## src/rtl/tick_counter_pkg.sv

```systemverilog
// Shared mode codes and FSM state encoding for the tick counter.
package tick_counter_pkg;

    localparam logic [1:0] MODE_WRAP    = 2'b00;
    localparam logic [1:0] MODE_SAT     = 2'b01;
    localparam logic [1:0] MODE_ONESHOT = 2'b10;
    localparam logic [1:0] MODE_HOLD    = 2'b11;

    typedef enum logic [1:0] {
        ST_IDLE = 2'b00,
        ST_RUN  = 2'b01,
        ST_STOP = 2'b10
    } state_e;

endpackage

```

## src/rtl/tick_counter_rise_detect.sv

```systemverilog
// Single-cycle rising-edge detector for a strobe already in the clk domain.
module tick_counter_rise_detect (
    input  logic clk,
    input  logic reset,
    input  logic sig_i,
    output logic rise_o
);

    logic sig_q;

    always_ff @(posedge clk) begin
        if (reset) begin
            sig_q <= 1'b0;
        end else begin
            sig_q <= sig_i;
        end
    end

    assign rise_o = sig_i & ~sig_q;

endmodule

```

## src/rtl/tick_counter.sv

```systemverilog
// Up/down event counter with programmable limit, mode-dependent terminal handling
// and a per-reference-period snapshot of the running count.
module tick_counter
    import tick_counter_pkg::*;
#(
    parameter int                  CNT_WIDTH = 8,
    parameter logic [CNT_WIDTH-1:0] RST_LIMIT = 8'hFF
) (
    input  logic                 clk,
    input  logic                 reset,
    input  logic                 inc_clk,
    input  logic                 ref_clk,
    input  logic                 enable,
    input  logic                 up_down,
    input  logic [1:0]           mode,
    input  logic                 load,
    input  logic [CNT_WIDTH-1:0] load_val,
    input  logic [CNT_WIDTH-1:0] limit_in,
    output logic [CNT_WIDTH-1:0] count,
    output logic [CNT_WIDTH-1:0] snapshot,
    output logic                 snap_valid,
    output logic                 wrap,
    output logic                 overflow,
    output logic                 done
);

    logic inc_rise;
    logic ref_rise;

    tick_counter_rise_detect u_inc_rise (
        .clk    (clk),
        .reset  (reset),
        .sig_i  (inc_clk),
        .rise_o (inc_rise)
    );

    tick_counter_rise_detect u_ref_rise (
        .clk    (clk),
        .reset  (reset),
        .sig_i  (ref_clk),
        .rise_o (ref_rise)
    );

    state_e               state_q;
    logic [CNT_WIDTH-1:0] count_q;
    logic [CNT_WIDTH-1:0] limit_q;
    logic [CNT_WIDTH-1:0] snapshot_q;
    logic                 snap_valid_q;
    logic                 wrap_q;
    logic                 overflow_q;
    logic                 done_q;

    logic [CNT_WIDTH-1:0] up_d;
    logic [CNT_WIDTH-1:0] dn_d;
    logic                 at_top;
    logic                 at_bot;

    // Up terminal uses >= so a preset above the limit still counts as terminal.
    always_comb begin
        up_d   = count_q + 1'b1;
        dn_d   = count_q - 1'b1;
        at_top = (count_q >= limit_q);
        at_bot = (count_q == '0);
    end

    always_ff @(posedge clk) begin
        if (reset) begin
            state_q      <= ST_IDLE;
            count_q      <= '0;
            limit_q      <= RST_LIMIT;
            snapshot_q   <= '0;
            snap_valid_q <= 1'b0;
            wrap_q       <= 1'b0;
            overflow_q   <= 1'b0;
            done_q       <= 1'b0;
        end else begin
            snap_valid_q <= ref_rise;
            wrap_q       <= 1'b0;
            if (ref_rise) begin
                snapshot_q <= count_q;
            end

            if (load) begin
                count_q    <= load_val;
                limit_q    <= limit_in;
                overflow_q <= 1'b0;
                done_q     <= 1'b0;
                state_q    <= enable ? ST_RUN : ST_IDLE;
            end else begin
                case (state_q)
                    ST_IDLE: begin
                        if (enable) state_q <= ST_RUN;
                    end
                    ST_RUN: begin
                        if (!enable) begin
                            state_q <= ST_IDLE;
                        end else if (inc_rise) begin
                            case (mode)
                                MODE_WRAP: begin
                                    if (up_down) begin
                                        count_q <= at_top ? '0 : up_d;
                                        wrap_q  <= at_top;
                                    end else begin
                                        count_q <= at_bot ? limit_q : dn_d;
                                        wrap_q  <= at_bot;
                                    end
                                end
                                MODE_SAT: begin
                                    if (up_down ? at_top : at_bot) begin
                                        overflow_q <= 1'b1;
                                    end else begin
                                        count_q <= up_down ? up_d : dn_d;
                                    end
                                end
                                MODE_ONESHOT: begin
                                    if (up_down ? at_top : at_bot) begin
                                        state_q <= ST_STOP;
                                        done_q  <= 1'b1;
                                    end else begin
                                        count_q <= up_down ? up_d : dn_d;
                                        if (up_down ? (up_d == limit_q) : (dn_d == '0)) begin
                                            state_q <= ST_STOP;
                                            done_q  <= 1'b1;
                                        end
                                    end
                                end
                                default: ;
                            endcase
                        end
                    end
                    ST_STOP: begin
                        if (!enable) begin
                            state_q <= ST_IDLE;
                            done_q  <= 1'b0;
                        end
                    end
                    default: state_q <= ST_IDLE;
                endcase
            end
        end
    end

    assign count      = count_q;
    assign snapshot   = snapshot_q;
    assign snap_valid = snap_valid_q;
    assign wrap       = wrap_q;
    assign overflow   = overflow_q;
    assign done       = done_q;

endmodule

```

## config.mk

```make
export PLATFORM = ihp-sg13g2
export DESIGN_NAME = tick_counter
export DESIGN_NICKNAME = d
export VERILOG_FILES = /design/src/rtl/tick_counter_pkg.sv /design/src/rtl/tick_counter_rise_detect.sv /design/src/rtl/tick_counter.sv
export SDC_FILE = /design/constraint.sdc
export NUM_CORES = 1
export LEC_CHECK = 0
export ABC_AREA = 1
export BUFFER_PORTS_ARGS = -buffer_cell sg13g2_buf_2
export CAP_MARGIN = 20
export CELL_PAD_IN_SITES_DETAIL_PLACEMENT = 1
export CELL_PAD_IN_SITES_GLOBAL_PLACEMENT = 1
export CORE_ASPECT_RATIO = 1.75
export CORE_MARGIN = 24
export CORE_UTILIZATION = 23
export CTS_BUF_LIST = sg13g2_buf_8
export DETAILED_ROUTE_END_ITERATION = 10
export GPL_ROUTABILITY_DRIVEN = 0
export PLACE_DENSITY_LB_ADDON = 0.1
export SYNTH_ARGS = -nofsm -noshare
export SYNTH_HDL_FRONTEND = slang
export SYNTH_SLANG_ARGS = --single-unit
```

## constraint.sdc

```tcl
create_clock -name clk -period 1.8 [get_ports clk]
set_input_delay 0.27 -clock clk [delete_from_list [all_inputs] [get_ports clk]]
set_output_delay 0.27 -clock clk [all_outputs]
set_load 0.005 [all_outputs]
```

; Word level (Yosys, flattened, before mapping)
; Cells that the tools add are included.
[totals]
ram_bits = 0
n_memories = 0
input_bits = 25
register_bits = 32
rom_bits = 0
latchBits = 0
word_cells = 82
[classes]
n_eq_ne = 16
n_bitwise = 8
shift = 0
order_cmp = 1
mux = 29
n_mul = 0
div_mod_pow = 0
addsub = 2
reduce_logical = 16
[op_table]
columns = cell, count
row1 = $mux 8, 9
row2 = $logic_not 8->1, 2
row3 = $mux 2, 8
row4 = $pmux 8 s2, 1
row5 = $reduce_and 5->1, 3
row6 = $ne 3x3->1 const B, 4
row7 = $mux 1, 9
row8 = $add 8x1->8 const B, 1
row9 = $eq 8x8->1, 1
row10 = $ge 8x8->1, 1
row11 = $ne 2x2->1 const B, 4
row12 = $ne 4x4->1 const B, 2
row13 = $reduce_bool 2->1, 4
row14 = $sub 8x1->8 const B, 1
row15 = $not 1->1, 6
row16 = $pmux 2 s3, 1
row17 = $reduce_and 6->1, 1
row18 = $reduce_or 6->1, 1
row19 = $ne 5x5->1 const B, 1
row20 = $eq 2x1->1 const B, 2
row21 = $eq 2x2->1 const B, 2
row22 = $logic_not 2->1, 2
row23 = $reduce_or 2->1, 2
row24 = $reduce_bool 3->1, 1
row25 = 2 further kinds, 3

; Longest topological paths before layout
; Gate-level depths: netlist of run 1.
[logic_depth]
ltp_word = 10
ltp_mapped = 18
depth_no_buf = 18

; Hierarchy
; From an unflattened synthesis of run 1, not the netlist that was laid out.
[hier_totals]
cells_unflattened = 332
area_unflattened_um2 = 4127.5
[modules_own_cells]
columns = module, n_inst, area_each_um2, cells_per_inst, seq_area_each_um2
row1 = tick_counter, 1, 3949.7, 322, 1469.7
row2 = tick_counter_rise_detect, 2, 88.9, 5, 49.0

; Worst setup path after synthesis of run 1
; OpenSTA, ideal clock, no wires.
[synth_path]
path_type = register to register
start = reg count_q[0], in the netlist count[0]
end = reg state_q[0]
synth_period_minus_slack_ns = 1.412
n_path_buf = 0
stages_incl_launch_ff = 15
required_time_ns = 1.680
slack_ns = 0.388
t_arrival_ns = 1.292
cell_sequence = dfrbpq_1 nand2_2 nor2_2 nand2_2 nor2_1 nand3_1 xnor2_1 nand2_1 nand2_1 a21oi_1 nand2_2 nand2_2 nand2_1 nand2_1 nor2b_1
[synth_between]
elab_chain_len = 8
word_cells_on_any_way = 16
classes_between = 2 x add/sub / 1 x order compare / 2 x eq/ne / 8 x mux / 3 x reduce/logical
[synth_rtl]
columns = element, line
row1 = from (decl), tick_counter.sv:45  ; logic [CNT_WIDTH-1:0] count_q;
row2 = from (signal assigned), tick_counter.sv:84  ; count_q <= load_val;
row3 = from (signal assigned), tick_counter.sv:101  ; count_q <= at_top ? '0 : up_d;
row4 = from (signal assigned), tick_counter.sv:104  ; count_q <= at_bot ? limit_q : dn_d;
row5 = $ge 8x8->1 or $logic_not 8->1 (tied branches), "tick_counter.sv:62, tick_counter.sv:63"
row6 = $mux 1, tick_counter.sv:116  ; if (up_down ? at_top : at_bot) begin
row7 = $mux 2, tick_counter.sv:116
row8 = $mux 2, tick_counter.sv:98  ; case (mode)
row9 = $mux 2, tick_counter.sv:97  ; end else if (inc_rise) begin
row10 = $mux 2, tick_counter.sv:95  ; if (!enable) begin
row11 = $pmux 2 s3, tick_counter.sv:90  ; case (state_q)
row12 = $mux 2, tick_counter.sv:83  ; if (load) begin
row13 = to (signal assigned), tick_counter.sv:88  ; state_q <= enable ? ST_RUN : ST_IDLE;
row14 = to (decl), tick_counter.sv:44  ; state_e state_q;
; Parallel ways exist; a longest one is shown, timed or not. The select of a mux whose other input is x is not followed.
; A chain may end at the register's enable or synchronous reset.

; Worst setup path after layout of run 1
[layout_path]
start = reg count_q[0], in the netlist count[0]
end = reg count_q[2], in the netlist count[2]
[layout_between]
elab_chain_len = 8
word_cells_on_any_way = 17
classes_between = 2 x add/sub / 1 x order compare / 1 x eq/ne / 11 x mux / 2 x reduce/logical
[layout_rtl]
columns = element, line
row1 = "$sub 8x1->8, or another cell as far along", tick_counter.sv:61  ; dn_d = count_q - 1'b1;
row2 = $mux 8 (on tied branches), -
row3 = $mux 8 (on tied branches), "tick_counter.sv:100, tick_counter.sv:109, tick_counter.sv:116"
row4 = $pmux 8 s2, tick_counter.sv:98
row5 = $mux 8, tick_counter.sv:97
row6 = $mux 8, tick_counter.sv:95
row7 = $mux 8, tick_counter.sv:90
row8 = $mux 8, tick_counter.sv:83
; Parallel ways exist; a longest one is shown, timed or not. The select of a mux whose other input is x is not followed.

==> results of run 1 <==
[kinds of logic after synthesis]
logic type,Yosys count
XOR/XNOR,5
other,1
buffers and inverters,44
AO/OA/AOI/OAI,71
AND/OR/NAND/NOR,174
flip-flops,32
[worst register-to-register path, delay by kind of cell (launching register included)]
| family | cells | stage delay, ns |
|---|---|---|
| simple gates | 12 | 0.96 |
| compound gates | 1 | 0.15 |
| flops | 1 | 0.22 |
| buf+inv | 2 | 0.19 |
[power by group]
group / switching (mW) / internal, mW
Combinational: 0.199 / 0.118
Clock: 0.217 / 0.366
Sequential: 0.0315 / 1.01
[state kept, by name, indices dropped and copies added (netlist names)]
signal / flops
wrap: 1
state_q: 2
done: 1
u_ref_rise.sig_q: 1
limit_q: 8
count: 8
overflow: 1
snapshot: 8
snap_valid: 1
u_inc_rise.sig_q: 1
[layout by cell type, fill, tap and decap left out]
cell type	count
tiehi	32
o21ai_1	30
nor3_1	3
a22oi_1	9
a21o_1	1
buf_2	45
buf_1	26
nand3b_1	2
nand2b_1	7
and3_1	1
nand3_1	19
buf_8	10
a21oi_1	29
inv_1	33
inv_2	3
a21oi_2	1
nand2_2	9
a221oi_1	1
nand4_1	3
nor2_1	38
nor4_1	1
buf_4	1
nor2_2	7
dfrbpq_1	28
dfrbpq_2	4
nor2b_1	5
nand2_1	79
xnor2_1	5
[layout make-up]
| cell class | instances | area share (%) |
|---|---|---|
| timing repair buffer | 73 | 12.7 |
| multi-input combinational | 250 | 43.1 |
| tie | 32 | 4.63 |
| inverter | 36 | 4.01 |
| clock buffer | 9 | 4.23 |
| sequential | 32 | 31.4 |
[through the flow]
step                      hold slack (ns)  setup WS [ns]
final                               0.251          0.171
after global routing                0.250         0.0147
after CTS                           0.242         0.0475
after detailed placement            0.249         0.0130
after global placement              0.243         0.0288
after floorplan                     0.235          0.388
[path summary, 6_finish.rpt]
path	from	endpoint
setup reg to reg	count[0]$_SDFFE_PP0P_	count[2]$_SDFFE_PP0P_
setup / recovery	count[0]$_SDFFE_PP0P_	count[2]$_SDFFE_PP0P_
hold reg to reg	u_ref_rise.sig_q$_SDFF_PP0_	snap_valid$_SDFF_PP0_
hold / removal	inc_clk	u_inc_rise.sig_q$_SDFF_PP0_
[what timing repair did]
item,in CTS,in global routing
pin swaps,0,4
resized for setup,0,6
endpoints found under the setup margin,1,6
hold endpoints to repair,0,0
setup buffers,1,3
[routing by layer]
| metal | global-route usage [%] | up-vias | wire [um] |
|---|---|---|---|
| Metal1 | - | 1278 | - |
| Metal2 | 14.2 | 1051 | 7080 |
| Metal3 | 7.52 | 22 | 4860 |
| Metal4 | 0 | 4 | 78 |
| Metal5 | 0 | - | 16 |
==> qor.yml, run 1 <==
setup_violations: 0
grt_overflow_total: 0
cts_root_buf: "buf_8"
end_kind: "flip-flop"
min_path_type: "in -> reg"
area_delta_synth_final_pct: 25.4
r2r_cells: 15
synth.yosys.warnings: 1
fin_crit_ns: 1.63
synth-xor-area-share_pct: 1.81
via_count: 2355
synth_largest_area_cell: "dfrbpq_1"
syn_area_um2: 4000
drc: 0
first_pass_iters: 4
die_height_um: 222
cts_sinks: 32
syn_avg_cell_area_um2: 12.2
critPathTopFamily: "simple AND/OR/NAND/NOR gates"
tns_ns: 0
finalNonFillerCells: 432
ys_ff_latch: 32
synth_comb_area_leader: "simple AND/OR/NAND/NOR gates"
dp_hpwl_um: 9960
holdBufCountCts: 0
drv_fanout: 0
critPathMaxStageDelay_ns: 0.22
p_leak_nw: 718
cts_tree: "built"
synthCells: 327
grt_pass1_wl_um: 18000
die_w_um: 148
crit_fanout: 7
n_antenna_cell: 0
ys.flop_type: "dfrbpq_1"
cp.depth: 15
layout.nets: 459
crit_type: "reg -> reg"
synthMuxAreaShare_pct: 0
numCtsBuffers: 9
yosysUniqueCellTypes: 26
maxSlewHeadroom_pct: 87.6
tightest_slew_ns: 0.312
p_total_mw: 1.94
dp.cells: 419
fin_crit_sh_pct: 90.5
drv_slew: 0
synth_seq_area_share_pct: 39.2
critPathMostFrequentCell: "nor2_2"
hold_violations: 0
initial_core_util_pct: 23.7
seqCellArea_um2: 1570
status: "finished clean"
fin_skew_ns: 0.00450
grt_usage_pct: 5.22
ios: 45
final_area_um2: 5020
synth_area_leaders: "dfrbpq_1 39%, nand2_1 14%, nor2_1 7.1%"
fp.coreArea_um2: 16900
path_cells: "nor2_2 -> nand2_2 -> nor2_2 -> nand2_2 -> nor2_2 -> nand2_2 -> nor2_2 -> buf_2 -> inv_1 -> o21ai_1 -> nand4_1 -> nand2_1 -> nand2_1 -> nand2_1 -> nor2_1"
synth_top_area_share_pct: 39.2
clockBufferDepth: 2
initialDrtViolationCount: 127
antenna_found_initial: 0
port_buffers: 44
fill_cells: 1333
synth-compound-area-share_pct: 16.9
grt_setup_unrepaired: "no"
fp-row-count: 45
drive_gt1_share_pct: 18.5
clk_latency_ns: 0.18
htreeDepth: 3
cap_violations: 0
synth.top_cells.by_count: "79 x nand2_1, 39 x nor2_1, 33 x inv_1"
yosysMostFrequentCell: "nand2_1"
worstSetupStartpointType: "flip-flop"
die_area_um2: 32900
vias_per_cell: 5.45
crit_required_ns: 1.87
multi_input_area_um2: 2160
p_per_area_nw_per_um2: 386
path_buf_inv: 2
detail-route-antenna-nets: 0
postPlaceCellArea_um2: 4760
ir_worst_vdd_v: 0.00828
grt_pass1_vias: 2474
fin_util_pct: 29.7
max_freq_ghz: 0.614
arrival_ns: 1.69
drt-total-wl_um: 12000
grt_max_degree: 9
slowest_stage: "dfrbpq_2"
nWellTaps: 0
synth_simple_gate_area_share_pct: 35.2
post_drt_wl_per_cell_um: 27.8
clk_pin_slew_ns: 0.03
r2r_setup_slack_ns: 0.17
holdPathStages: 3
No activity file was read; power rests on OpenSTA's default activity.
==> inputs of run 2 (changes only) <==
- SYNTH_HIERARCHICAL: not set -> 1
==> run 2 against run 1 <==
  * Wire length shrank 0.27%
  * Combinational power hardly changed
  * First-iteration DRC count down 10%
  * Core utilization decreased by 1.1 points
  * Synthesized area grew 3.2%
  * Total power fell by 0.27%
  * Setup slack got worse by 0.012 ns
  * Critical endpoint is now state_q[0]$_SDFFE_PP0P_
  * Highest routed layer is now Metal4
==> qor.yml, run 2 <==
status: "finished clean"
worstSetupEndpoint: "state_q[0]$_SDFFE_PP0P_"
synth_seq_area_share_pct: 38.0  # -1.2 points
min_path_type: "in -> reg"
synth.top_cells.by_count: "74 x nand2_1, 34 x nor2_1, 33 x inv_1"
synth_largest_area_cell: "dfrbpq_1"
synth_area_leaders: "dfrbpq_1 38%, nand2_1 13%, a21oi_1 6.8%"
cts_sinks: 32  # unchanged
ys_ff_latch: 32  # unchanged
reg2reg_to: "state_q[0]$_SDFFE_PP0P_"
finalNonFillerCells: 426  # -1.4%
clockBufferDepth: 2  # unchanged
fp-row-count: 46  # +2.2%
post_drt_wl_per_cell_um: 28.2  # +1.1%
crit_type: "reg -> reg"
layout.nets: 453  # -1.3%
crit_fanout: 5  # -2
drc: 0  # unchanged
synthCells: 332  # +1.5%
fin_skew_ns: 0.00215  # -0.00235 ns
die_area_um2: 33600  # +2.3%
clk_latency_ns: 0.17  # about the same
clk_pin_slew_ns: 0.03  # about the same
crit_required_ns: 1.85  # -0.02 ns
syn_area_um2: 4130  # +3.2%
grt_max_degree: 9  # unchanged
fp.coreArea_um2: 17500  # +3.7%
yosysMostFrequentCell: "nand2_1"
fin_crit_sh_pct: 91.2  # +0.68 points
fill_cells: 1391  # +4.4%
r2r_setup_slack_ns: 0.16  # about the same
ir_worst_vdd_v: 0.00382  # -54%
arrival_ns: 1.70  # about the same
max_freq_ghz: 0.609  # -0.75%
synth.yosys.warnings: 5  # +4
area_delta_synth_final_pct: 21.3
tightest_slew_ns: 0.217  # -0.0950 ns
n_antenna_cell: 0  # unchanged
dp_hpwl_um: 10100  # +1.5%
holdBufCountCts: 0  # unchanged
detail-route-antenna-nets: 0  # unchanged
r2r_cells: 14  # -1
grt_usage_pct: 5.12  # -0.10 points
drive_gt1_share_pct: 20.4  # +1.9 points
via_count: 2349  # -0.25%
end_kind: "flip-flop"
htreeDepth: 3  # unchanged
fin_ws_ns: 0.159  # -0.0123 ns
worstSetupStartpointType: "flip-flop"
final_cell_mix: "74 x nand2_1, 45 x buf_2, 33 x inv_1, 33 x nor2_1, 32 x tiehi"
drt-total-wl_um: 12000  # -0.27%
drv_slew: 0  # unchanged
vias_per_cell: 5.51  # +1.2%
nWellTaps: 0  # unchanged
yosysUniqueCellTypes: 29  # +12%
synth_top_area_share_pct: 38.0  # -1.2 points
grt_pass1_vias: 2508  # +1.4%
grt_pass1_wl_um: 17900  # -0.32%
ios: 45  # unchanged
timing.rr.start: "count[1]$_SDFFE_PP0P_"
fin_crit_ns: 1.64  # +0.0123 ns
p_leak_nw: 755  # +5.2%
die_w_um: 149  # +1.1%
numCtsBuffers: 9  # unchanged
drv_fanout: 0  # unchanged
setup_violations: 0  # unchanged
dp.cells: 416  # -0.72%
initialDrtViolationCount: 114  # -10%
antenna_found_initial: 0  # unchanged
ys.flop_type: "dfrbpq_1"
die_height_um: 225  # +1.2%
grt_overflow_total: 0  # unchanged
cts_root_buf: "buf_8"
p_per_area_nw_per_um2: 386  # about the same
cts_tree: "built"
final_common_cell: "nand2_1"
holdPathStages: 3  # unchanged
grt_setup_unrepaired: "yes"
crit_start: "count[1]$_SDFFE_PP0P_"
port_buffers: 44  # unchanged
dpl_worst_slack_ns: 0.116  # +0.103 ns
first_pass_iters: 6  # +2
cap_violations: 0  # unchanged
hold_violations: 0  # unchanged
initial_core_util_pct: 23.6  # -0.12 points
syn_avg_cell_area_um2: 12.4  # +1.6%
maxSlewHeadroom_pct: 91.4  # +3.8 points
-- run 2: changes by cell type in the layout (fill, tap and decap cells not counted), sizes merged, moves of 2 or more --
cell	delta
a21oi	+3
a22oi	-2
buf	-7
nand2b	-3
nand4	-2
nor2	-2
nor3	+4
-- run 2: cell families after synthesis --
kind of cell,share of synthesized area (%)
other cells,0.528
xor+xnor,2.11
flops,38.0
compound gates,17.2
buf+inv,8.35
simple gates,33.8
-- run 2: worst min-delay path by stage --
stage / start / endpoint / slack [ns]
floorplan: done$_SDFFE_PP0P_ / done$_SDFFE_PP0P_ / 0.27
global placement: overflow$_SDFFE_PP0P_ / overflow$_SDFFE_PP0P_ / 0.30
detailed placement: overflow$_SDFFE_PP0P_ / overflow$_SDFFE_PP0P_ / 0.30
CTS: inc_clk / u_inc_rise/sig_q$_SDFF_PP0_ / 0.23
global route: inc_clk / u_inc_rise/sig_q$_SDFF_PP0_ / 0.23
finish: inc_clk / u_inc_rise/sig_q$_SDFF_PP0_ / 0.25
-- run 2: where the power goes --
group / switching [mW] / internal [mW] / total, mW
sequential: 0.0346 / 1.00 / 1.04
clock: 0.212 / 0.366 / 0.578
combinational: 0.198 / 0.118 / 0.316
total: 0.444 / 1.49 / 1.93
-- run 2: final cells by class --
cell class,count,area (um^2),area share [%]
sequential,32,1570,31.4
multi-input combinational,250,2200,43.9
clock buffer,9,212,4.24
timing repair buffer,66,568,11.3
tie,32,232,4.64
inverter,37,227,4.53
-- run 2: critical path: stages (launching register included) --
cell      delay [ns]
dfrbpq_1        0.25
nand2_2         0.10
nor2_2          0.12
nand2_2         0.10
nor2_2          0.07
nand3_1         0.19
nand3_1         0.09
nand2_1         0.07
nor2_1          0.13
a21oi_2         0.10
nand2_2         0.06
nand2_2         0.07
nand3_1         0.05
nand2_1         0.06
nor2b_2         0.05
-- run 2: metal layers --
| metal | wire length (um) | vias up | GRT usage, % |
|---|---|---|---|
| Metal5 | 0 | - | 0 |
| Metal4 | 304 | 0 | 0 |
| Metal3 | 4830 | 33 | 7.42 |
| Metal2 | 6860 | 1049 | 13.7 |
| Metal1 | - | 1267 | - |
-- run 2: stage by stage --
stage	hold slack (ns)	cell area, um^2	setup TNS [ns]	utilization [%]	total power [mW]
detailed placement	0.300	4770	0	27.2	1.37
CTS	0.228	4990	0	28.4	1.97
global route	0.230	5010	-0.00896	28.6	2.04
floorplan	0.272	4340	0	-	1.24
global placement	0.296	4770	0	27.2	1.37
finish	0.248	5010	0	28.6	1.93
-- run 2: what timing repair did --
item | in CTS | in global routing
setup buffers | 0 | 1
gates resized for setup | 0 | 3
endpoints found under the setup margin | 0 | 11
==> inputs of run 3 (changes only) <==
- CELL_PAD_IN_SITES_DETAIL_PLACEMENT: 1 -> 0
- CELL_PAD_IN_SITES_GLOBAL_PLACEMENT: 1 -> 2
==> run 3 against run 2 <==
  * Wire length is 0.78% lower
  * Combinational power grew 1%
  * Sequential power is essentially flat
  * Via count shrank 1.5%
  * Fmax is 2.8% higher
  * Sequential cell count unchanged
  * Clock power up 0.9%
  * Sequential share of layout area is 0.34 points lower
  * First-iteration DRC count fell by 17%
  * Critical path type unchanged
  * Critical endpoint unchanged
==> qor.yml, run 3 (synthesis results as in run 2) <==
final_area_um2: 5060  # +0.98%
worstSetupStartpointType: "flip-flop"
layout.nets: 458  # +1.1%
via_count: 2314  # -1.5%
cts_root_buf: "buf_8"
drv_fanout: 0  # unchanged
clk_pin_slew_ns: 0.03  # about the same
swShare_pct: 23.1  # +0.13 points
area_delta_synth_final_pct: 22.5
drc: 0  # unchanged
first_pass_iters: 4  # -2
maxSlewHeadroom_pct: 91.4  # about the same
cts_tree: "built"
p_leak_nw: 790  # +4.6%
grt_usage_pct: 5.03  # -0.087 points
tns_ns: 0  # unchanged
final_common_cell: "nand2_1"
fin_crit_sh_pct: 88.7  # -2.5 points
p_int_mw: 1.49  # about the same
port_buffers: 44  # unchanged
drive_gt1_share_pct: 21.1  # +0.69 points
vias_per_cell: 5.37  # -2.6%
max_freq_ghz: 0.626  # +2.8%
post_drt_wl_per_cell_um: 27.6  # -1.9%
final_cell_mix: "71 x nand2_1, 47 x buf_2, 33 x inv_1, 33 x nor2_1, 32 x tiehi"
grt_pass1_vias: 2458  # -2.0%
die_w_um: 149  # unchanged
n_antenna_cell: 0  # unchanged
hold_violations: 0  # unchanged
drv_slew: 0  # unchanged
numCtsBuffers: 9  # unchanged
fill_cells: 1262  # -9.3%
ir_worst_vdd_v: 0.00384  # +0.49%
critPathMostFrequentCell: "nand2_2"
grt_pass1_wl_um: 17500  # -2.2%
die_area_um2: 33600  # unchanged
r2r_setup_slack_ns: 0.20  # +0.04 ns
setup_violations: 0  # unchanged
critPathMaxStageDelay_ns: 0.24  # about the same
p_per_area_nw_per_um2: 383  # -0.70%
end_kind: "flip-flop"
drt-total-wl_um: 11900  # -0.78%
crit_required_ns: 1.86  # about the same
dp_hpwl_um: 9900  # -2.1%
fin_crit_ns: 1.60  # -0.0444 ns
arrival_ns: 1.65  # -0.05 ns
cap_violations: 0  # unchanged
grt_max_degree: 9  # unchanged
antenna_found_initial: 0  # unchanged
min_path_type: "in -> reg"
postPlaceCellArea_um2: 4800  # +0.46%
crit_type: "reg -> reg"
grt_overflow_total: 0  # unchanged
slowest_stage: "dfrbpq_1"
dpl_worst_slack_ns: 0.0324  # -0.0838 ns
p_clk_share_pct: 30.1  # +0.2 points
cts_sinks: 32  # unchanged
fin_skew_ns: 0.00312  # +0.000975 ns
crit_fanout: 5  # unchanged
detail-route-antenna-nets: 0  # unchanged
holdBufCountCts: 0  # unchanged
htreeDepth: 3  # unchanged
worst_hold_slack_ns: 0.246  # -0.00188 ns
initialDrtViolationCount: 95  # -17%
fp.coreArea_um2: 17500  # unchanged
status: "finished clean"
path_cells: "nand2_2 -> nor2_2 -> buf_1 -> nand2_2 -> nor2_2 -> nand3_1 -> buf_4 -> xnor2_1 -> nand2_2 -> nand2_2 -> a21oi_2 -> nand2_2 -> nand2_2 -> nand2_2 -> nand2_2 -> nor2b_2"
power_frac_seq_pct: 53.4  # -0.4 points
p_comb_share_pct: 16.5  # +0.2 points
initial_core_util_pct: 23.6  # unchanged
nWellTaps: 0  # unchanged
die_height_um: 225  # unchanged
tightest_slew_ns: 0.215  # -0.00136 ns
p_switching_uw: 448  # +0.84%
clockBufferDepth: 2  # unchanged
clk_latency_ns: 0.17  # about the same
ios: 45  # unchanged
grt_setup_unrepaired: "no"
fp-row-count: 46  # unchanged
fin_util_pct: 28.9  # +0.28 points
fin_ws_ns: 0.203  # +0.0444 ns
run 3: path summary, 6_finish.rpt:
| path | from | end | cells past startpoint |
|---|---|---|---|
| worst max-delay path | count[0]$_SDFFE_PP0P_ | state_q[0]$_SDFFE_PP0P_ | 16 |
| worst min-delay path | inc_clk | u_inc_rise/sig_q$_SDFF_PP0_ | 3 |
| worst max register to register | count[0]$_SDFFE_PP0P_ | state_q[0]$_SDFFE_PP0P_ | 16 |
| worst min register to register | overflow$_SDFFE_PP0P_ | overflow$_SDFFE_PP0P_ | 2 |
run 3: per-stage QoR:
stage / instances / power (mW)
global placement: 419 / 1.37
global route: 431 / 2.03
floorplan: 361 / 1.24
CTS: 428 / 1.96
finish: 431 / 1.94
detailed placement: 419 / 1.37
run 3: per-layer routing:
layer / up-vias / global-route usage (%) / wire (um)
Metal1: 1272 / - / -
Metal2: 997 / 13.4 / 6920
Metal3: 45 / 7.16 / 4630
Metal4: 0 / 0.269 / 354
Metal5: - / 0 / 0
run 3: repair_timing:
item,in CTS,in global routing
setup buffers,0,3
endpoints found under the setup margin,0,11
hold endpoints to repair,0,0
resized for setup,0,6
run 3: layout make-up:
cell class,count,area [um^2],area share (%)
clock buffers,9,212,4.20
inverters,37,227,4.49
multi-input cells,250,2210,43.7
flip-flops and latches,32,1570,31.0
tie cells,32,232,4.59
repair buffers,71,608,12.0
run 3: power groups by stage:
stage                     sequential (mW)  combinational (mW)  clock (mW)
after floorplan                      1.03               0.208           0
after global placement               1.04               0.325           0
after detailed placement             1.04               0.323           0
after CTS                            1.04               0.324       0.604
after global routing                 1.04               0.366       0.624
final                                1.04               0.320       0.583
run 3: critical path: cells and delay by family (launching register included):
| family | cells | cell delay [ns] |
|---|---|---|
| compound gates | 1 | 0.10 |
| xor+xnor | 1 | 0.12 |
| buf+inv | 2 | 0.22 |
| flops | 1 | 0.24 |
| simple gates | 12 | 0.82 |
